The PDK used here is IHP SG13G2 with a modified .lib file: the timing, capacitance and power values were changed, while the .lef, .gds and wire RC files are unchanged. All results below are for the modified .lib, and differ from what the original PDK gives.

`src/rtl/hazard_pkg.sv`:
```
// Shared types for the decode-stage hazard/forwarding controller: operand-select
// encoding, per-stage destination tracking entry, and the hardwired-zero register index.
package hazard_pkg;

  localparam int REG_IDX_W = 5;
  localparam logic [REG_IDX_W-1:0] REG_ZERO = '0;

  typedef enum logic [1:0] {
    FWD_RF    = 2'b00,
    FWD_EXMEM = 2'b01,
    FWD_MEMWB = 2'b10,
    FWD_ALT   = 2'b11
  } fwd_sel_e;

  typedef struct packed {
    logic                 valid;
    logic [REG_IDX_W-1:0] rd;
    logic                 wr;
    logic                 load;
  } dest_entry_t;

endpackage

```
`src/rtl/hazard_dest_stage.sv`:
```
// One pipeline-stage destination tracker; bubble or reset clears only the valid bit,
// the payload fields simply follow the upstream entry.
module hazard_dest_stage
  import hazard_pkg::*;
(
  input  logic        clk,
  input  logic        reset,
  input  logic        bubble,
  input  dest_entry_t d,
  output dest_entry_t q
);

  always_ff @(posedge clk) begin
    q.rd   <= d.rd;
    q.wr   <= d.wr;
    q.load <= d.load;
    if (reset || bubble) begin
      q.valid <= 1'b0;
    end else begin
      q.valid <= d.valid;
    end
  end

endmodule

```
`src/rtl/hazard_forward_unit.sv`:
```
// Decode-stage hazard/forwarding controller: registered EX operand selects, load-use stall.
// Optional performance counters are enabled by defining HAZARD_PERF_CNT_EN.
module hazard_forward_unit
  import hazard_pkg::*;
#(
  parameter int REG_ADDR_W = REG_IDX_W
) (
  input  logic                  clk,
  input  logic                  reset,
  input  logic                  id_valid,
  input  logic [REG_ADDR_W-1:0] id_rs1,
  input  logic [REG_ADDR_W-1:0] id_rs2,
  input  logic                  id_rs1_used,
  input  logic                  id_rs2_used,
  input  logic                  id_a_is_pc,
  input  logic                  id_b_is_imm,
  input  logic [REG_ADDR_W-1:0] id_rd,
  input  logic                  id_reg_write,
  input  logic                  id_is_load,
  input  logic                  ex_flush,
  output logic                  stall,
  output logic [1:0]            fwd_sel_a,
  output logic [1:0]            fwd_sel_b,
  output logic [31:0]           perf_stalls,
  output logic [31:0]           perf_fwds
);

  dest_entry_t id_ent, ex_ent_p0, mem_ent_p1, wb_ent_p2;
  fwd_sel_e    sel_a, sel_b, sel_a_p0, sel_b_p0;
  logic        a_hit_ex, a_hit_mem, b_hit_ex, b_hit_mem;
  logic        adv;
  logic        unused_p2;

  function automatic logic match(input logic used, input logic [REG_ADDR_W-1:0] x,
                                 input dest_entry_t s);
    return used && (x != REG_ZERO) && s.valid && s.wr && (s.rd == x);
  endfunction

  // Youngest producer wins; WB producers are covered by regfile write-through.
  function automatic fwd_sel_e pick_sel(input logic alt, input logic hit_ex, input logic hit_mem);
    if (alt)     return FWD_ALT;
    if (hit_ex)  return FWD_EXMEM;
    if (hit_mem) return FWD_MEMWB;
    return FWD_RF;
  endfunction

  assign id_ent = '{valid: id_valid, rd: id_rd, wr: id_reg_write, load: id_is_load};

  assign a_hit_ex  = match(id_rs1_used, id_rs1, ex_ent_p0);
  assign a_hit_mem = match(id_rs1_used, id_rs1, mem_ent_p1);
  assign b_hit_ex  = match(id_rs2_used, id_rs2, ex_ent_p0);
  assign b_hit_mem = match(id_rs2_used, id_rs2, mem_ent_p1);

  assign sel_a = pick_sel(id_a_is_pc,  a_hit_ex, a_hit_mem);
  assign sel_b = pick_sel(id_b_is_imm, b_hit_ex, b_hit_mem);

  assign stall = id_valid && !ex_flush && !reset && ex_ent_p0.valid && ex_ent_p0.load
                 && (a_hit_ex || b_hit_ex);
  assign adv   = id_valid && !stall && !ex_flush;

  // ---- ID -> EX (p0) ----
  hazard_dest_stage u_ex (
    .clk(clk), .reset(reset), .bubble(!adv), .d(id_ent), .q(ex_ent_p0)
  );

  always_ff @(posedge clk) begin
    if (reset || !adv) begin
      sel_a_p0 <= FWD_RF;
      sel_b_p0 <= FWD_RF;
    end else begin
      sel_a_p0 <= sel_a;
      sel_b_p0 <= sel_b;
    end
  end

  assign fwd_sel_a = sel_a_p0;
  assign fwd_sel_b = sel_b_p0;

  // ---- EX -> MEM (p1) ----
  hazard_dest_stage u_mem (
    .clk(clk), .reset(reset), .bubble(1'b0), .d(ex_ent_p0), .q(mem_ent_p1)
  );

  // ---- MEM -> WB (p2) ----
  hazard_dest_stage u_wb (
    .clk(clk), .reset(reset), .bubble(1'b0), .d(mem_ent_p1), .q(wb_ent_p2)
  );

  assign unused_p2 = ^{mem_ent_p1.load, wb_ent_p2};

`ifdef HAZARD_PERF_CNT_EN
  logic [31:0] stall_cnt, fwd_cnt;
  logic [1:0]  fwd_inc;

  function automatic logic [31:0] sat_add(input logic [31:0] acc, input logic [1:0] inc);
    logic [32:0] sum;
    sum = {1'b0, acc} + {31'b0, inc};
    return sum[32] ? 32'hFFFF_FFFF : sum[31:0];
  endfunction

  function automatic logic is_fwd(input fwd_sel_e s);
    return (s == FWD_EXMEM) || (s == FWD_MEMWB);
  endfunction

  assign fwd_inc = adv ? ({1'b0, is_fwd(sel_a)} + {1'b0, is_fwd(sel_b)}) : 2'd0;

  always_ff @(posedge clk) begin
    if (reset) begin
      stall_cnt <= '0;
      fwd_cnt   <= '0;
    end else begin
      stall_cnt <= sat_add(stall_cnt, {1'b0, stall});
      fwd_cnt   <= sat_add(fwd_cnt, fwd_inc);
    end
  end

  assign perf_stalls = stall_cnt;
  assign perf_fwds   = fwd_cnt;
`else
  assign perf_stalls = 32'h0;
  assign perf_fwds   = 32'h0;
`endif

endmodule

```
`config.mk`:
```
export PLATFORM = ihp-sg13g2
export DESIGN_NAME = hazard_forward_unit
export DESIGN_NICKNAME = d
export VERILOG_FILES = /design/src/rtl/hazard_pkg.sv /design/src/rtl/hazard_dest_stage.sv /design/src/rtl/hazard_forward_unit.sv
export SDC_FILE = /design/constraint.sdc
export NUM_CORES = 1
export LEC_CHECK = 0
export BUFFER_PORTS_ARGS = -buffer_cell sg13g2_buf_4
export CAP_MARGIN = 30
export CORE_MARGIN = 20
export CORE_UTILIZATION = 43
export DETAILED_ROUTE_END_ITERATION = 10
export GPL_ROUTABILITY_DRIVEN = 0
export LIB_FILES = /design/modified/sg13g2_stdcell_typ_1p20V_25C.lib
export PLACE_DENSITY = 0.81
export SLEW_MARGIN = 0
export SYNTH_ARGS = -nofsm -noshare
export SYNTH_HDL_FRONTEND = slang
export SYNTH_HIERARCHICAL = 1
export SYNTH_SLANG_ARGS = --single-unit
```
`constraint.sdc`:
```
create_clock -name clk -period 1.1 [get_ports clk]
set_clock_uncertainty 0.2 [all_clocks]
set_input_delay 0.11 -clock clk [delete_from_list [all_inputs] [get_ports clk]]
set_output_delay 0.11 -clock clk [all_outputs]
set_load 0.02 [all_outputs]
```
`ihp-sg13g2_excerpts/config.mk`:
```
# From ihp-sg13g2/config.mk (excerpt)
# The design's config.mk overrides what is set with ?=.
export DONT_USE_CELLS += \
sg13g2_lgcp_1 \
sg13g2_sighold \
sg13g2_slgcp_1 \
sg13g2_dfrbp_2
export MIN_ROUTING_LAYER    ?= Metal2
export MAX_ROUTING_LAYER    ?= Metal5
```
`ihp-sg13g2_excerpts/tech.lef`:
```
# From ihp-sg13g2/lef/sg13g2_tech.lef (excerpt)
LAYER Metal2
  TYPE ROUTING ;
  DIRECTION VERTICAL ;
  PITCH 0.48 ;
  WIDTH 0.20 ;
END Metal2
LAYER Metal3
  TYPE ROUTING ;
  DIRECTION HORIZONTAL ;
  PITCH 0.42 ;
  WIDTH 0.20 ;
END Metal3
LAYER Metal4
  TYPE ROUTING ;
  DIRECTION VERTICAL ;
  PITCH 0.48 ;
  WIDTH 0.20 ;
END Metal4
LAYER Metal5
  TYPE ROUTING ;
  DIRECTION HORIZONTAL ;
  PITCH 0.42 ;
  WIDTH 0.20 ;
END Metal5
# From ihp-sg13g2/lef/sg13g2_stdcell.lef (excerpt)
SITE CoreSite
  CLASS CORE ;
  SIZE 0.48 BY 3.78 ;
END CoreSite
```
`ihp-sg13g2_excerpts/setRC.tcl`:
```
# From ihp-sg13g2/setRC.tcl (excerpt)
# Resistance in kohm and capacitance in pF, per um of wire. Final timing uses extracted values instead.
set_layer_rc -layer Metal2 -resistance 2.53519E-03 -capacitance 1.69121E-04
set_layer_rc -layer Metal3 -resistance 1.54329E-03 -capacitance 1.82832E-04
set_layer_rc -layer Metal4 -resistance 6.31424E-04 -capacitance 1.66454E-04
set_layer_rc -layer Metal5 -resistance 6.84051E-04 -capacitance 8.57431E-05
set_wire_rc -signal -resistance 2.07259E-03 -capacitance 1.73072E-04
set_wire_rc -clock -resistance 2.48603E-03 -capacitance 1.44812E-04
```
`ihp-sg13g2_excerpts/modified/cells.lib`:
```
/* modified .lib (not the original values) */
/* An excerpt, not the whole library; the values are the modified ones that the flow read. Cells:
   for some kinds of gate, the type with the most instances after synthesis of run 1. Some cells of
   the worst setup path after synthesis of run 1 are included. Some of that path's arcs have their
   delay table, with only the index points near the path's slews and loads. Of an arc's conditions,
   only those that set its delay on the path are kept. Further tables are examples, with their first
   few index points only. Everything else is left out. */
/* /design/modified/sg13g2_stdcell_typ_1p20V_25C.lib (modified) */
library (sg13g2_stdcell_typ_1p20V_25C) {
  delay_model : table_lookup;
  capacitive_load_unit (1,pf);
  leakage_power_unit : "1pW";
  time_unit : "1ns";
  voltage_unit : "1V";
  nom_voltage : 1.2;
  power_lut_template (POWER_7x7ds1) {
    variable_1 : input_transition_time;
    variable_2 : total_output_net_capacitance;
  }
  lu_table_template (TIMING_DELAY_7x7ds1) {
    variable_1 : input_net_transition;
    variable_2 : total_output_net_capacitance;
  }
  power_lut_template (passive_POWER_7x1ds1) {
    variable_1 : input_transition_time;
  }
  cell (sg13g2_a21oi_1) {
    area : 9.072;
    cell_leakage_power : 236.967;
    pin (Y) {
      direction : "output";
      function : "!((A1*A2)+B1)";
      max_capacitance : 0.3;
    }
    pin (A1) {
      direction : "input";
      capacitance : 0.00298378;
    }
    pin (A2) {
      direction : "input";
      capacitance : 0.003019;
    }
    pin (B1) {
      direction : "input";
      capacitance : 0.00284951;
    }
  }
  cell (sg13g2_a22oi_1) {
    area : 10.8486;
    pin (Y) {
      direction : "output";
      function : "!((A1*A2)+(B1*B2))";
      max_capacitance : 0.3;
      timing () {
        related_pin : "A2";
        timing_sense : negative_unate;
        timing_type : combinational;
        when : "(A1 * B1)";
        cell_fall (TIMING_DELAY_7x7ds1) {
          index_1 ("0.0186, 0.0966");
          index_2 ("0.001, 0.0234, 0.039");
          values ( \
            "0.0319323, 0.0946123, 0.136987", \
            "0.0518569, 0.119251, 0.161891" \
          );
        }
      }
    }
    pin (A1) {
      direction : "input";
      capacitance : 0.00307257;
    }
    pin (A2) {
      direction : "input";
      capacitance : 0.00306473;
    }
    pin (B1) {
      direction : "input";
      capacitance : 0.00300749;
    }
    pin (B2) {
      direction : "input";
      capacitance : 0.00298524;
    }
  }
  cell (sg13g2_and2_1) {
    area : 9.072;
    cell_leakage_power : 244.946;
    pin (X) {
      direction : "output";
      function : "(A*B)";
      max_capacitance : 0.3;
      timing () {
        related_pin : "B";
        timing_sense : positive_unate;
        timing_type : combinational;
        cell_rise (TIMING_DELAY_7x7ds1) {
          index_1 ("0.0186, 0.0966, 0.174");
          index_2 ("0.001, 0.0234");
          values ( \
            "0.0687385, 0.135516", \
            "0.0987285, 0.166272", \
            "0.119174, 0.187879" \
          );
        }
      }
    }
    pin (A) {
      direction : "input";
      capacitance : 0.00251713;
    }
    pin (B) {
      direction : "input";
      capacitance : 0.00251076;
    }
  }
  cell (sg13g2_buf_1) {
    area : 7.2576;
    cell_leakage_power : 141.206;
    pin (X) {
      direction : "output";
      function : "A";
      max_capacitance : 0.3;
      timing () {
        related_pin : "A";
        timing_sense : positive_unate;
        timing_type : combinational;
        cell_rise (TIMING_DELAY_7x7ds1) {
          index_1 ("0.0186, 0.0966, 0.174");
          index_2 ("0.001, 0.0234, 0.039");
          values ( \
            "0.0347906, 0.0807205, 0.111224", \
            "0.058082, 0.10446, 0.135012", \
            "0.0726516, 0.119545, 0.15004" \
          );
        }
      }
      internal_power () {
        related_pin : "A";
        rise_power (POWER_7x7ds1) {
          index_1 ("0.0186, 0.0966, 0.174");
          index_2 ("0.001, 0.0234, 0.039");
          values ( \
            "0.00325722, 0.00349092, 0.00348492", \
            "0.00310254, 0.00329409, 0.00333787", \
            "0.00312419, 0.00326471, 0.00326963" \
          );
        }
      }
    }
    pin (A) {
      direction : "input";
      capacitance : 0.00262553;
    }
  }
  cell (sg13g2_dfrbpq_1) {
    area : 48.9888;
    cell_leakage_power : 1051.66;
    pin (Q) {
      direction : "output";
      function : "IQ";
      max_capacitance : 0.3;
      timing () {
        related_pin : "CLK";
        timing_sense : non_unate;
        timing_type : rising_edge;
        cell_fall (TIMING_DELAY_7x7ds1) {
          index_1 ("0.0186, 0.0966, 0.174");
          index_2 ("0.001, 0.0234");
          values ( \
            "0.166628, 0.225847", \
            "0.207246, 0.266601", \
            "0.234551, 0.293876" \
          );
        }
      }
    }
    pin (CLK) {
      direction : "input";
      capacitance : 0.00354519;
      internal_power () {
        rise_power (passive_POWER_7x1ds1) {
          index_1 ("0.0186, 0.0966, 0.174");
          values ( \
            "0.0107154, 0.0103407, 0.0103663" \
          );
        }
      }
    }
    pin (D) {
      direction : "input";
      capacitance : 0.00181711;
    }
    pin (RESET_B) {
      direction : "input";
      capacitance : 0.00651092;
    }
    ff (IQ,IQN) {
      clear : "RESET_B'";
      clocked_on : "CLK";
      next_state : "D";
    }
  }
  cell (sg13g2_inv_1) {
    area : 5.4432;
    cell_leakage_power : 93.2447;
    pin (Y) {
      direction : "output";
      function : "!(A)";
      max_capacitance : 0.3;
      timing () {
        related_pin : "A";
        timing_sense : negative_unate;
        timing_type : combinational;
        cell_rise (TIMING_DELAY_7x7ds1) {
          index_1 ("0.0186, 0.0966");
          index_2 ("0.001, 0.0234");
          values ( \
            "0.0201534, 0.083199", \
            "0.0390367, 0.124831" \
          );
        }
      }
    }
    pin (A) {
      direction : "input";
      capacitance : 0.00375636;
    }
  }
  cell (sg13g2_nand2_1) {
    area : 7.2576;
    cell_leakage_power : 139.742;
    pin (Y) {
      direction : "output";
      function : "!(A*B)";
      max_capacitance : 0.3;
      timing () {
        related_pin : "A";
        timing_sense : negative_unate;
        timing_type : combinational;
        cell_rise (TIMING_DELAY_7x7ds1) {
          index_1 ("0.0186, 0.0966, 0.174");
          index_2 ("0.001, 0.0234, 0.039");
          values ( \
            "0.0209006, 0.0799115, 0.119688", \
            "0.0402092, 0.119152, 0.160348", \
            "0.049845, 0.150243, 0.196359" \
          );
        }
      }
    }
    pin (A) {
      direction : "input";
      capacitance : 0.00369399;
    }
    pin (B) {
      direction : "input";
      capacitance : 0.00381199;
    }
  }
  cell (sg13g2_nor2_1) {
    area : 7.2576;
    pin (Y) {
      direction : "output";
      function : "!(A+B)";
      max_capacitance : 0.3;
      timing () {
        related_pin : "B";
        timing_sense : negative_unate;
        timing_type : combinational;
        cell_rise (TIMING_DELAY_7x7ds1) {
          index_1 ("0.0186, 0.0966");
          index_2 ("0.001, 0.0234, 0.039");
          values ( \
            "0.0262283, 0.124234, 0.190903", \
            "0.0431555, 0.150359, 0.217102" \
          );
        }
      }
    }
    pin (A) {
      direction : "input";
      capacitance : 0.00276702;
    }
    pin (B) {
      direction : "input";
      capacitance : 0.00265634;
    }
  }
  cell (sg13g2_nor4_2) {
    area : 21.7728;
    cell_leakage_power : 385.103;
    pin (Y) {
      direction : "output";
      function : "!(A+B+C+D)";
      max_capacitance : 0.6;
    }
    pin (A) {
      direction : "input";
      capacitance : 0.00524058;
    }
    pin (B) {
      direction : "input";
      capacitance : 0.00520262;
    }
    pin (C) {
      direction : "input";
      capacitance : 0.00516157;
    }
    pin (D) {
      direction : "input";
      capacitance : 0.00503591;
    }
  }
  cell (sg13g2_o21ai_1) {
    area : 9.072;
    cell_leakage_power : 191.226;
    pin (Y) {
      direction : "output";
      function : "!((A1+A2)*B1)";
      max_capacitance : 0.3;
      timing () {
        related_pin : "A1";
        timing_sense : negative_unate;
        timing_type : combinational;
        cell_rise (TIMING_DELAY_7x7ds1) {
          index_1 ("0.0186, 0.0966, 0.174");
          index_2 ("0.001, 0.0234");
          values ( \
            "0.0414417, 0.138649", \
            "0.0591159, 0.15874", \
            "0.0706081, 0.175934" \
          );
        }
      }
    }
    pin (A1) {
      direction : "input";
      capacitance : 0.00428187;
    }
    pin (A2) {
      direction : "input";
      capacitance : 0.00424256;
    }
    pin (B1) {
      direction : "input";
      capacitance : 0.00407623;
    }
  }
  cell (sg13g2_or2_1) {
    area : 9.072;
    cell_leakage_power : 222.896;
    pin (X) {
      direction : "output";
      function : "(A+B)";
      max_capacitance : 0.3;
      timing () {
        related_pin : "A";
        timing_sense : positive_unate;
        timing_type : combinational;
        cell_rise (TIMING_DELAY_7x7ds1) {
          index_1 ("0.0186, 0.0966, 0.174");
          index_2 ("0.001, 0.0234");
          values ( \
            "0.035511, 0.0770748", \
            "0.0589242, 0.100818", \
            "0.0740231, 0.116464" \
          );
        }
      }
    }
    pin (A) {
      direction : "input";
      capacitance : 0.00328344;
    }
    pin (B) {
      direction : "input";
      capacitance : 0.00305517;
    }
  }
  cell (sg13g2_tiehi) {
    area : 7.2576;
    cell_leakage_power : 82.4539;
    pin (L_HI) {
      direction : "output";
      function : "1";
    }
  }
  cell (sg13g2_xor2_1) {
    area : 14.5152;
    cell_leakage_power : 266.136;
    pin (X) {
      direction : "output";
      function : "(A^B)";
      max_capacitance : 0.3;
      timing () {
        related_pin : "A";
        timing_sense : positive_unate;
        timing_type : combinational;
        when : "!B";
        cell_fall (TIMING_DELAY_7x7ds1) {
          index_1 ("0.0186, 0.0966");
          index_2 ("0.001, 0.0234");
          values ( \
            "0.0815209, 0.138747", \
            "0.108421, 0.16659" \
          );
        }
      }
      internal_power () {
        related_pin : "B";
        rise_power (POWER_7x7ds1) {
          index_1 ("0.0186, 0.0966, 0.174");
          index_2 ("0.001, 0.0234, 0.039");
          values ( \
            "0.00771841, 0.00726362, 0.0070285", \
            "0.00696148, 0.00690118, 0.00674927", \
            "0.00679242, 0.00681542, 0.00670393" \
          );
        }
      }
    }
    pin (A) {
      direction : "input";
      capacitance : 0.00614744;
    }
    pin (B) {
      direction : "input";
      capacitance : 0.0054951;
    }
  }
}
```
The following results are with the modified .lib, not the original.
Word-level counts from Yosys, hierarchy flattened
Cells that the tools add are included.
W data, S select, Z words.
{ "totals": {"regBits": 19, "in_bits": 25, "out_inout_bits": 69, "word_cells": 66} }
{ "classes": {"eq_ne": 4, "n_mux": 24, "reduce_logical": 29} }
{ "ops": {"columns": ["operator", "count"], "rows": [
  ["$mux W2", 12],
  ["$logic_and A1 B1 Y1", 21],
  ["$eq A5 B5 Y1", 4],
  ["$mux W1", 12],
  ["$reduce_bool A5 Y1", 2],
  ["$logic_not A1 Y1", 4],
  ["$logic_or A1 B1 Y1", 2]
]} }

Logic depth before layout (Yosys ltp)
Gate-level depths: netlist of run 1.
{ "logic_depth": {"ltp_word": 12, "mapped_depth": 6} }

Hierarchy
The synthesis of run 1 kept the hierarchy.
{ "by_module_without_submodules": {"columns": ["module", "n_inst", "cells_per_inst", "area_per_inst_um2", "seq_area_each_um2"], "rows": [
  ["hazard_forward_unit", 1, 127, 1320.8, 196.0],
  ["hazard_dest_stage", 2, 11, 422.8, 391.9]
]} }

Worst setup path before layout of run 1
OpenSTA, ideal clock, no wires.
{ "synth_timing": {"kind": "register -> output", "start": "reg u_ex/q[3] in the netlist's numbering", "end": "out stall", "arrival_ps": 673, "t_required_ps": 790, "slack_ps": 117, "stages_incl_launch_ff": 6, "cell_sequence": "dfrbpq_1 -> xor2_1 -> nor4_2 -> a22oi_1 -> nor2_1 -> and2_1"} }
{ "synth_via": {"elab_chain_len": 4} }
{ "synth_lines": {"columns": ["element", "line", "text"], "rows": [
  ["start, declared", "hazard_dest_stage.sv:10", "output dest_entry_t q"],
  ["$eq A5 B5 Y1", "hazard_forward_unit.sv:36", "return used && (x != REG_ZERO) && s.valid && s.wr && (s.rd == x);"],
  ["$logic_and A1 B1 Y1", "hazard_forward_unit.sv:36", null],
  ["$logic_or A1 B1 Y1 *", "hazard_forward_unit.sv:58", "&& (a_hit_ex || b_hit_ex);"],
  ["$logic_and A1 B1 Y1 *", "hazard_forward_unit.sv:58", null],
  ["end, declared", "hazard_forward_unit.sv:21", "output logic stall,"]
]} }
Mark *: on every way between the ends. The rest lies on a longest branch, timed or not.

Final worst setup path of run 1
{ "layout_timing": {"start": "reg u_ex/q[5] in the netlist's numbering", "end": "out stall"} }
Same word-level chain as after synthesis.

Use of the excerpt's cells after synthesis of run 1
{ "synth_cells_by_type": {"columns": ["cell", "count", "total_area_um2"], "rows": [
  ["buf_1", 64, 464.5],
  ["dfrbpq_1", 20, 979.8],
  ["xor2_1", 10, 145.2],
  ["nand2_1", 8, 58.1],
  ["a21oi_1", 4, 36.3],
  ["inv_1", 4, 21.8],
  ["nor4_2", 3, 65.3],
  ["tiehi", 3, 21.8],
  ["or2_1", 2, 18.1],
  ["nor2_1", 2, 14.5],
  ["a22oi_1", 1, 10.8],
  ["and2_1", 1, 9.1],
  ["o21ai_1", 1, 9.1],
  ["types not in the excerpt (11)", 26, 312.1],
  ["all cells", 149, 2166.4]
]} }

Cell delays on the worst setup path before layout of run 1
OpenSTA, ideal clock, no wires.
{ "synth_path_start": {"kind": "register -> output", "launch_clk_at_ns": 0.0000} }
{ "synth_path_arcs": {"columns": ["cell", "arc", "edge_in_out", "in_slew_ns", "fanout", "load_cap_pF", "cell_delay_ns"], "rows": [
  ["dfrbpq_1", "CLK -> Q", "rise -> fall", 0.0000, 3, 0.0140, 0.1912],
  ["xor2_1", "A -> X", "fall -> fall", 0.0558, 1, 0.0053, 0.1054],
  ["nor4_2", "A -> Y", "fall -> rise", 0.0526, 2, 0.0071, 0.1175],
  ["a22oi_1", "A2 -> Y", "rise -> fall", 0.0924, 2, 0.0066, 0.0676],
  ["nor2_1", "B -> Y", "fall -> rise", 0.0504, 2, 0.0054, 0.0531],
  ["and2_1", "B -> X", "rise -> rise", 0.0505, 1, 0.0200, 0.1379]
]} }
{ "synth_path_end": {"arrival_ns": 0.6727, "t_required_ns": 0.7900, "slack_ns": 0.1173} }

The following results are with the modified .lib, not the original.
==> flow_summary.ini, run 1 <==
[grt]
grt_use_metal4_pct = 0
overflow = 0
grt_use_total_pct = 5.86
grt_max_degree = 6
grt_pass1_vias = 959
gr-max-usage-layer = Metal2
metal2_usage_pct = 16.7
metal3_usage_pct = 7.94
grt_pass1_wl_um = 7340
antenna_found_initial = 0

[floorplanning]
rows = 17
die_h_um = 110
ios = 94
dieArea_um2 = 12100
core_um2 = 4470
tap_cells = 0
chipWidth_um = 110
start_util_pct = 47.3

[pwr]
leakage_nw = 163
finalPower_mw = 1.45
vdd_drop_max_mv = 3.19
power.density_nw_per_um2 = 482

[sta]
finalHoldViolCount = 0
setup_violations = 1
drv_slew = 0
fin_tns_setup_ns = -0.0631
hold_slack_ns = 0.0289
slew_headroom_pct = 92.9
clock.fmax_mhz = 860
min_period_ns = 1.16
finalCritPeriodShare_pct = 106
rsz0062_at_grt = true
worst_pin_slew_ns = 0.178
setup_ws_ns = -0.0631
drv_fanout = 0

[layout]
areaGrowthSynthToFinish_pct = 42.0
final_area_um2 = 3010
drive_gt1_share_pct = 22.6
diodes = 0
nets = 243
fin_util_pct = 67.2
stdcell_count = 217

[synthesis]
syn-instance-count = 148
synth_area_um2 = 2120
synth-warning-count = 5
avgSynthCellArea_um2 = 14.3

[cts]
cts_tree = done
cts.sinks = 19
clock_latency_ns = 0.13
clock_path_buffers = 2
clkTransAtPathRegs_ns = 0.03
clock-root-buffer = buf_4
cts_max_level = 2
cts_buffers = 5

[worst_setup_path]
path_cells = xor2_1 -> nor4_2 -> a22oi_1 -> nor2_2 -> and2_1 -> buf_4
cp-end-kind = output port
critPathLaunchType = register
crit_type = register to output port
crit_path_top_delay_cell = dfrbpq_2
cp.arrival_ns = 0.85
path_max_fanout = 4
crit_required_ns = 0.79
crit_path_max_incr_delay_ns = 0.21

[run_status]
outcome = complete, but fails checks
failed_checks = setup timing

[placed_design]
placed_cell_area_um2 = 2660
place.port_buffers = 29
place_hpwl_um = 4250
post-place-ws_ns = 0.0213
dp_cells = 194

[routing]
vias = 818
firstDrtPassIters = 4
wl_per_cell_um = 23.2
wl_um = 5030
drt-vias-per-instance = 3.77
drt_iter0_markers = 52
drc_errors = 0
ant_nets = 0

[hold_path]
hp-class = input pin to register

[run]
drv_cap = 0
[worst paths after layout]
kind	start	to	slack (ns)	depth (start not counted)
min	id_rs2_used	fwd_sel_b[0]	0.03	5
max	u_ex/q[5]	stall	-0.06	6
min reg2reg	u_ex/q[1]	u_mem/q[1]	0.04	0
max reg2reg	u_mem/q[5]	fwd_sel_a[1]	0.05	5
[power by group]
group          total (mW)  switching [mW]  internal, mW
Combinational       0.234           0.165        0.0693
Clock               0.277           0.179        0.0975
Sequential          0.940          0.0137         0.926
Total                1.45           0.357          1.09
[flip-flops by register name, indices dropped and copies added, names as in the netlist]
signal and cells:
u_mem/q 7, fwd_sel_a 2, fwd_sel_b 2, u_ex/q 8
[cells in the final DEF (no fill, tap or decap)]
cell type,count
dlygate4sd3_1,14
a22oi_1,1
and2_1,1
buf_1,4
xor2_1,10
nor4_1,1
nor3_2,2
buf_4,34
nor4_2,3
nand2b_1,1
or2_1,2
a221oi_1,2
tiehi,19
a21o_1,1
a21oi_1,4
inv_1,5
o21ai_1,1
nor2_1,1
nand2_1,8
tielo,65
nor3_1,2
dfrbpq_2,7
nand3_1,2
inv_2,2
xnor2_1,8
nand4_1,4
dfrbpq_1,12
nor2_2,1
[routing by layer]
metal / share of wire (%) / routed length, um / vias up
Metal5: 0 / 0 / -
Metal3: 37 / 1850 / 6
Metal1: - / - / 480
Metal4: 0.16 / 8 / 0
Metal2: 63 / 3170 / 332
[final cells by class]
cell class,count,area [um2]
timing repair buffer,47,679
multi-input combinational,55,660
clock buffer,5,72.6
clock inverter,1,5.44
inverter,6,36.3
sequential,19,943
tie,84,610
fill,221,1470
[timing repair]
action                     4_1_cts  5_1_grt
pin swaps                        2        2
hold buffers                    14        0
hold endpoints to repair        13        0
setup buffers                    2        1
setup endpoints to repair        1        3
gates resized for setup          7        1
[critical path, delay by kind of cell, from the launching register on]
family                 cells  cell delay (ns)
AO/OA/AOI/OAI              1             0.07
XOR/XNOR                   1             0.11
buffers and inverters      1             0.07
flip-flops                 1             0.21
AND/OR/NAND/NOR            3             0.26
Note: power is estimated with default switching activity, not from simulation.
==> run 2, diff against run 1 <==
--- a/config.mk
+++ b/config.mk
@@ -13,6 +13,7 @@
 export GPL_ROUTABILITY_DRIVEN = 0
 export LIB_FILES = /design/modified/sg13g2_stdcell_typ_1p20V_25C.lib
 export PLACE_DENSITY = 0.81
+export RECOVER_POWER = 100
 export SLEW_MARGIN = 0
 export SYNTH_ARGS = -nofsm -noshare
 export SYNTH_HDL_FRONTEND = slang
The following results are with the modified .lib, not the original.
==> flow_summary.ini, run 2 (synthesis gave the netlist of run 1 again) <==
[run]
drv_cap = 0

[layout]
regMostFlops = u_ex/q
regArea_um2 = 943
layout_common_cells = tielo, buf_4, tiehi, dlygate4sd3_1, dfrbpq_1
drive_gt1_share_pct = 17.5
reg_top3 = u_ex/q (8), u_mem/q (7)
nets = 243
final_common_cell = tielo
fill_cells = 225
final_area_um2 = 2980
multi_input_comb_area_um2 = 660
areaGrowthSynthToFinish_pct = 40.6
diodes = 0
fin_util_pct = 66.6
largest_reg_flops = 8

[floorplanning]
core_um2 = 4470
start_util_pct = 47.3
chipWidth_um = 110
dieArea_um2 = 12100
tap_cells = 0
ios = 94
rows = 17
die_h_um = 110

[cts]
cts_tree = done
cts_buffers = 5
clock-root-buffer = buf_4
clock_latency_ns = 0.13
clock_path_buffers = 2
cts_max_level = 2
clkTransAtPathRegs_ns = 0.03
cts.sinks = 19

[pwr]
finalPower_mw = 1.45
clkPwrFrac_pct = 19.1
leakage_nw = 163
pwr-share-seq_pct = 65.0
p_switching_uw = 355
vdd_drop_max_mv = 3.18
power.density_nw_per_um2 = 485
p_int_mw = 1.09
combPwrFrac_pct = 15.9
swShare_pct = 24.6

[routing]
wl_per_cell_um = 23.2
drt_iter0_markers = 53
ant_nets = 0
wl_um = 5040
firstDrtPassIters = 4
drc_errors = 0
vias = 815
drt-vias-per-instance = 3.76

[run_status]
failed_checks = setup timing
outcome = complete, but fails checks

[sta]
finalHoldViolCount = 0
setup_violations = 1
fin_tns_setup_ns = -0.0619
drv_slew = 0
drv_fanout = 0
setup_ws_ns = -0.0619
finalCritPeriodShare_pct = 106
clock.fmax_mhz = 861
min_period_ns = 1.16
slew_headroom_pct = 93.1
worst_pin_slew_ns = 0.173
rsz0062_at_grt = true

[hold_path]
whs_path_depth = 5
hp-start = id_rs2_used
hp-class = input pin to register
min_to = fwd_sel_b[0]

[worst_setup_path]
cp.arrival_ns = 0.85
reg2reg_to = fwd_sel_a[1]
crit_required_ns = 0.79
reg2reg_setup_slack_ns = 0.06
worst-path-buf-inv = 1
critPathLaunchType = register
crit_type = register to output port
cp-end-kind = output port
crit_path_max_incr_delay_ns = 0.21
path_max_fanout = 4
r2r_start = u_mem/q[5]
crit_path_top_delay_cell = dfrbpq_2
worstRegToRegCells = 5
critical-path-top-delay-family = simple AND/OR/NAND/NOR gates
path_cells = xor2_1 -> nor4_2 -> a22oi_1 -> nor2_2 -> and2_1 -> buf_4

[placed_design]
place_hpwl_um = 4250
post-place-ws_ns = 0.0213
place.port_buffers = 29
placed_cell_area_um2 = 2660

[grt]
grt_use_total_pct = 5.86
grt_pass1_vias = 959
antenna_found_initial = 0
grt_max_degree = 6
overflow = 0
grt_pass1_wl_um = 7340
## run 2: cell types whose count changed in the layout (fill, tap and decap cells not counted), sizes merged
cell,delta
dlygate4sd2,+7
buf,-7
## run 2: timing repair
item                                   in CTS  in global routing
pin swaps                                   2                  2
setup buffers                               2                  1
hold buffers                               14                  0
resized for setup                           7                  1
endpoints found under the hold margin      13                  0
setup endpoints to repair                   1                  3
## run 2: power groups by stage
stage / registers, mW / clock network, mW / logic, mW
after floorplan: 0.940 / 0 / 0.170
after global placement: 0.940 / 0 / 0.192
after detailed placement: 0.941 / 0 / 0.194
after CTS: 0.939 / 0.285 / 0.216
after global routing: 0.941 / 0.308 / 0.252
final: 0.939 / 0.276 / 0.230
## run 2: layout make-up
type	instances	share of cell area, %
Sequential cell	19	31.7
Multi-Input combinational cell	55	22.2
Timing Repair Buffer	47	21.8
Tie cell	84	20.5
Clock buffer	5	2.44
Inverter	6	1.22
Clock inverter	1	0.183
## run 2: per-stage QoR
step | hold WS, ns | cells
after floorplan | -0.0552 | 228
after global placement | -0.0128 | 194
after detailed placement | -0.0128 | 194
after CTS | 0.0224 | 216
after global routing | 0.0273 | 217
final | 0.0288 | 217
## run 2: worst register-to-register path, delay by kind of cell, from the launching register on
family / cells / stage delay, ns
DFF: 1 / 0.22
xor gates and xnor gates: 1 / 0.10
and+or+nand+nor: 3 / 0.33
AOI/OAI and AO/OA: 1 / 0.06
## run 2: how the worst max path moves through the flow
stage,start,slack [ns],to,depth (start not counted)
floorplan,u_ex/q[3],0.12,stall,5
global placement,u_ex/q[3],0.05,stall,6
detailed placement,u_ex/q[3],0.02,stall,6
CTS,u_ex/q[6],-0.07,stall,6
global route,u_ex/q[1],-0.11,stall,6
finish,u_ex/q[5],-0.06,stall,6
## run 2: routing by layer
metal / wire, um / GRT usage [%]
Metal5: 0 / 0
Metal4: 7 / 0
Metal3: 1850 / 7.94
Metal2: 3180 / 16.7
==> run 3, diff against run 2 <==
--- a/config.mk
+++ b/config.mk
@@ -13,7 +13,7 @@
 export GPL_ROUTABILITY_DRIVEN = 0
 export LIB_FILES = /design/modified/sg13g2_stdcell_typ_1p20V_25C.lib
 export PLACE_DENSITY = 0.81
-export RECOVER_POWER = 100
+export RECOVER_POWER = 50
 export SLEW_MARGIN = 0
 export SYNTH_ARGS = -nofsm -noshare
 export SYNTH_HDL_FRONTEND = slang
The following results are with the modified .lib, not the original.
==> flow_summary.ini, run 3 (synthesis gave the netlist of run 1 again) <==
[run_status]
outcome = complete, but fails checks
failed_checks = setup timing

[layout]
stdcell_count = 217
areaGrowthSynthToFinish_pct = 42.0
diodes = 0
final_area_um2 = 3010
regArea_um2 = 943
layout_common_cells = tielo, buf_4, tiehi, dlygate4sd3_1, dfrbpq_1
largest_reg_flops = 8
regMostFlops = u_ex/q
multi_input_comb_area_um2 = 660
drive_gt1_share_pct = 20.7
nets = 243
fill_cells = 221
final_common_cell = tielo
fin_util_pct = 67.2
reg_top3 = u_ex/q (8), u_mem/q (7)

[placed_design]
post-place-ws_ns = 0.0213
place.port_buffers = 29
dp_cells = 194
place_hpwl_um = 4250
placed_cell_area_um2 = 2660

[sta]
slew_headroom_pct = 92.9
rsz0062_at_grt = true
clock.fmax_mhz = 860
finalHoldViolCount = 0
worst_pin_slew_ns = 0.177
drv_fanout = 0
setup_violations = 1
setup_ws_ns = -0.0631
fin_tns_setup_ns = -0.0631
hold_slack_ns = 0.0289
min_period_ns = 1.16
drv_slew = 0
finalCritPeriodShare_pct = 106

[worst_setup_path]
crit_path_top_delay_cell = dfrbpq_2
crit_path_max_incr_delay_ns = 0.21
crit_type = register to output port
critPathLaunchType = register
crit_required_ns = 0.79
cp-end-kind = output port
cp.arrival_ns = 0.85
reg2reg_setup_slack_ns = 0.06
path_max_fanout = 4
path_cells = xor2_1 -> nor4_2 -> a22oi_1 -> nor2_2 -> and2_1 -> buf_4

[routing]
wl_metal3_um = 1850
ant_nets = 0
firstDrtPassIters = 4
drt_iter0_markers = 55
vias = 822
wl_per_cell_um = 23.2
wl_um = 5030
drc_errors = 0
drt-vias-per-instance = 3.79
routed-wl-metal4_um = 8
routedLengthmetal2_um = 3170

[run]
drv_cap = 0

[cts]
clock_latency_ns = 0.13
clock-root-buffer = buf_4
clkTransAtPathRegs_ns = 0.03
cts_tree = done
cts_buffers = 5
clock_path_buffers = 2
cts_max_level = 2
cts.sinks = 19

[floorplanning]
tap_cells = 0
chipWidth_um = 110
core_um2 = 4470
die_h_um = 110
start_util_pct = 47.3
ios = 94
rows = 17
dieArea_um2 = 12100

[pwr]
power.density_nw_per_um2 = 482
vdd_drop_max_mv = 3.19
finalPower_mw = 1.45
leakage_nw = 162

[grt]
grt_use_total_pct = 5.86
overflow = 0
antenna_found_initial = 0
grt_pass1_vias = 959
grt_max_degree = 6
grt_pass1_wl_um = 7340

[hold_path]
hp-class = input pin to register
## run 3: path summary, 6_finish.rpt
| check | start | endpoint | cells past startpoint |
|---|---|---|---|
| worst min-delay path | id_rs2_used | fwd_sel_b[0] | 5 |
| worst max register to register | u_mem/q[5] | fwd_sel_a[1] | 5 |
| worst min register to register | u_ex/q[1] | u_mem/q[1] | 0 |
| worst max-delay path | u_ex/q[5] | stall | 6 |
## run 3: critical path: cells and delay by family, from the launching register on
family                 cells  cell delay (ns)
buffers and inverters      1             0.07
flip-flops                 1             0.21
XOR/XNOR                   1             0.11
AO/OA/AOI/OAI              1             0.07
AND/OR/NAND/NOR            3             0.26
## run 3: layout make-up
cell class                 count  share of cell area, %
multi-input combinational     55                   22.0
timing repair buffer          47                   22.6
clock buffer                   5                   2.41
clock inverter                 1                  0.181
tie                           84                   20.3
sequential                    19                   31.4
inverter                       6                   1.21
## run 3: report_power, final
part	internal [mW]	switching [mW]
Clock	0.0975	0.179
Sequential	0.926	0.0137
Combinational	0.0686	0.164
## run 3: metal layers
layer	vias up	track usage [%]	share of wire, %
Metal1	480	-	-
Metal2	336	16.7	63
Metal4	0	0	0.16
Metal5	-	0	0
Metal3	6	7.94	37
## run 3: timing repair
item                                    in CTS  in global routing
pin swaps                                    2                  2
gates cloned                                 0                  0
setup buffers                                2                  1
hold buffers                                14                  0
endpoints found under the hold margin       13                  0
endpoints found under the setup margin       1                  3
resized for setup                            7                  1
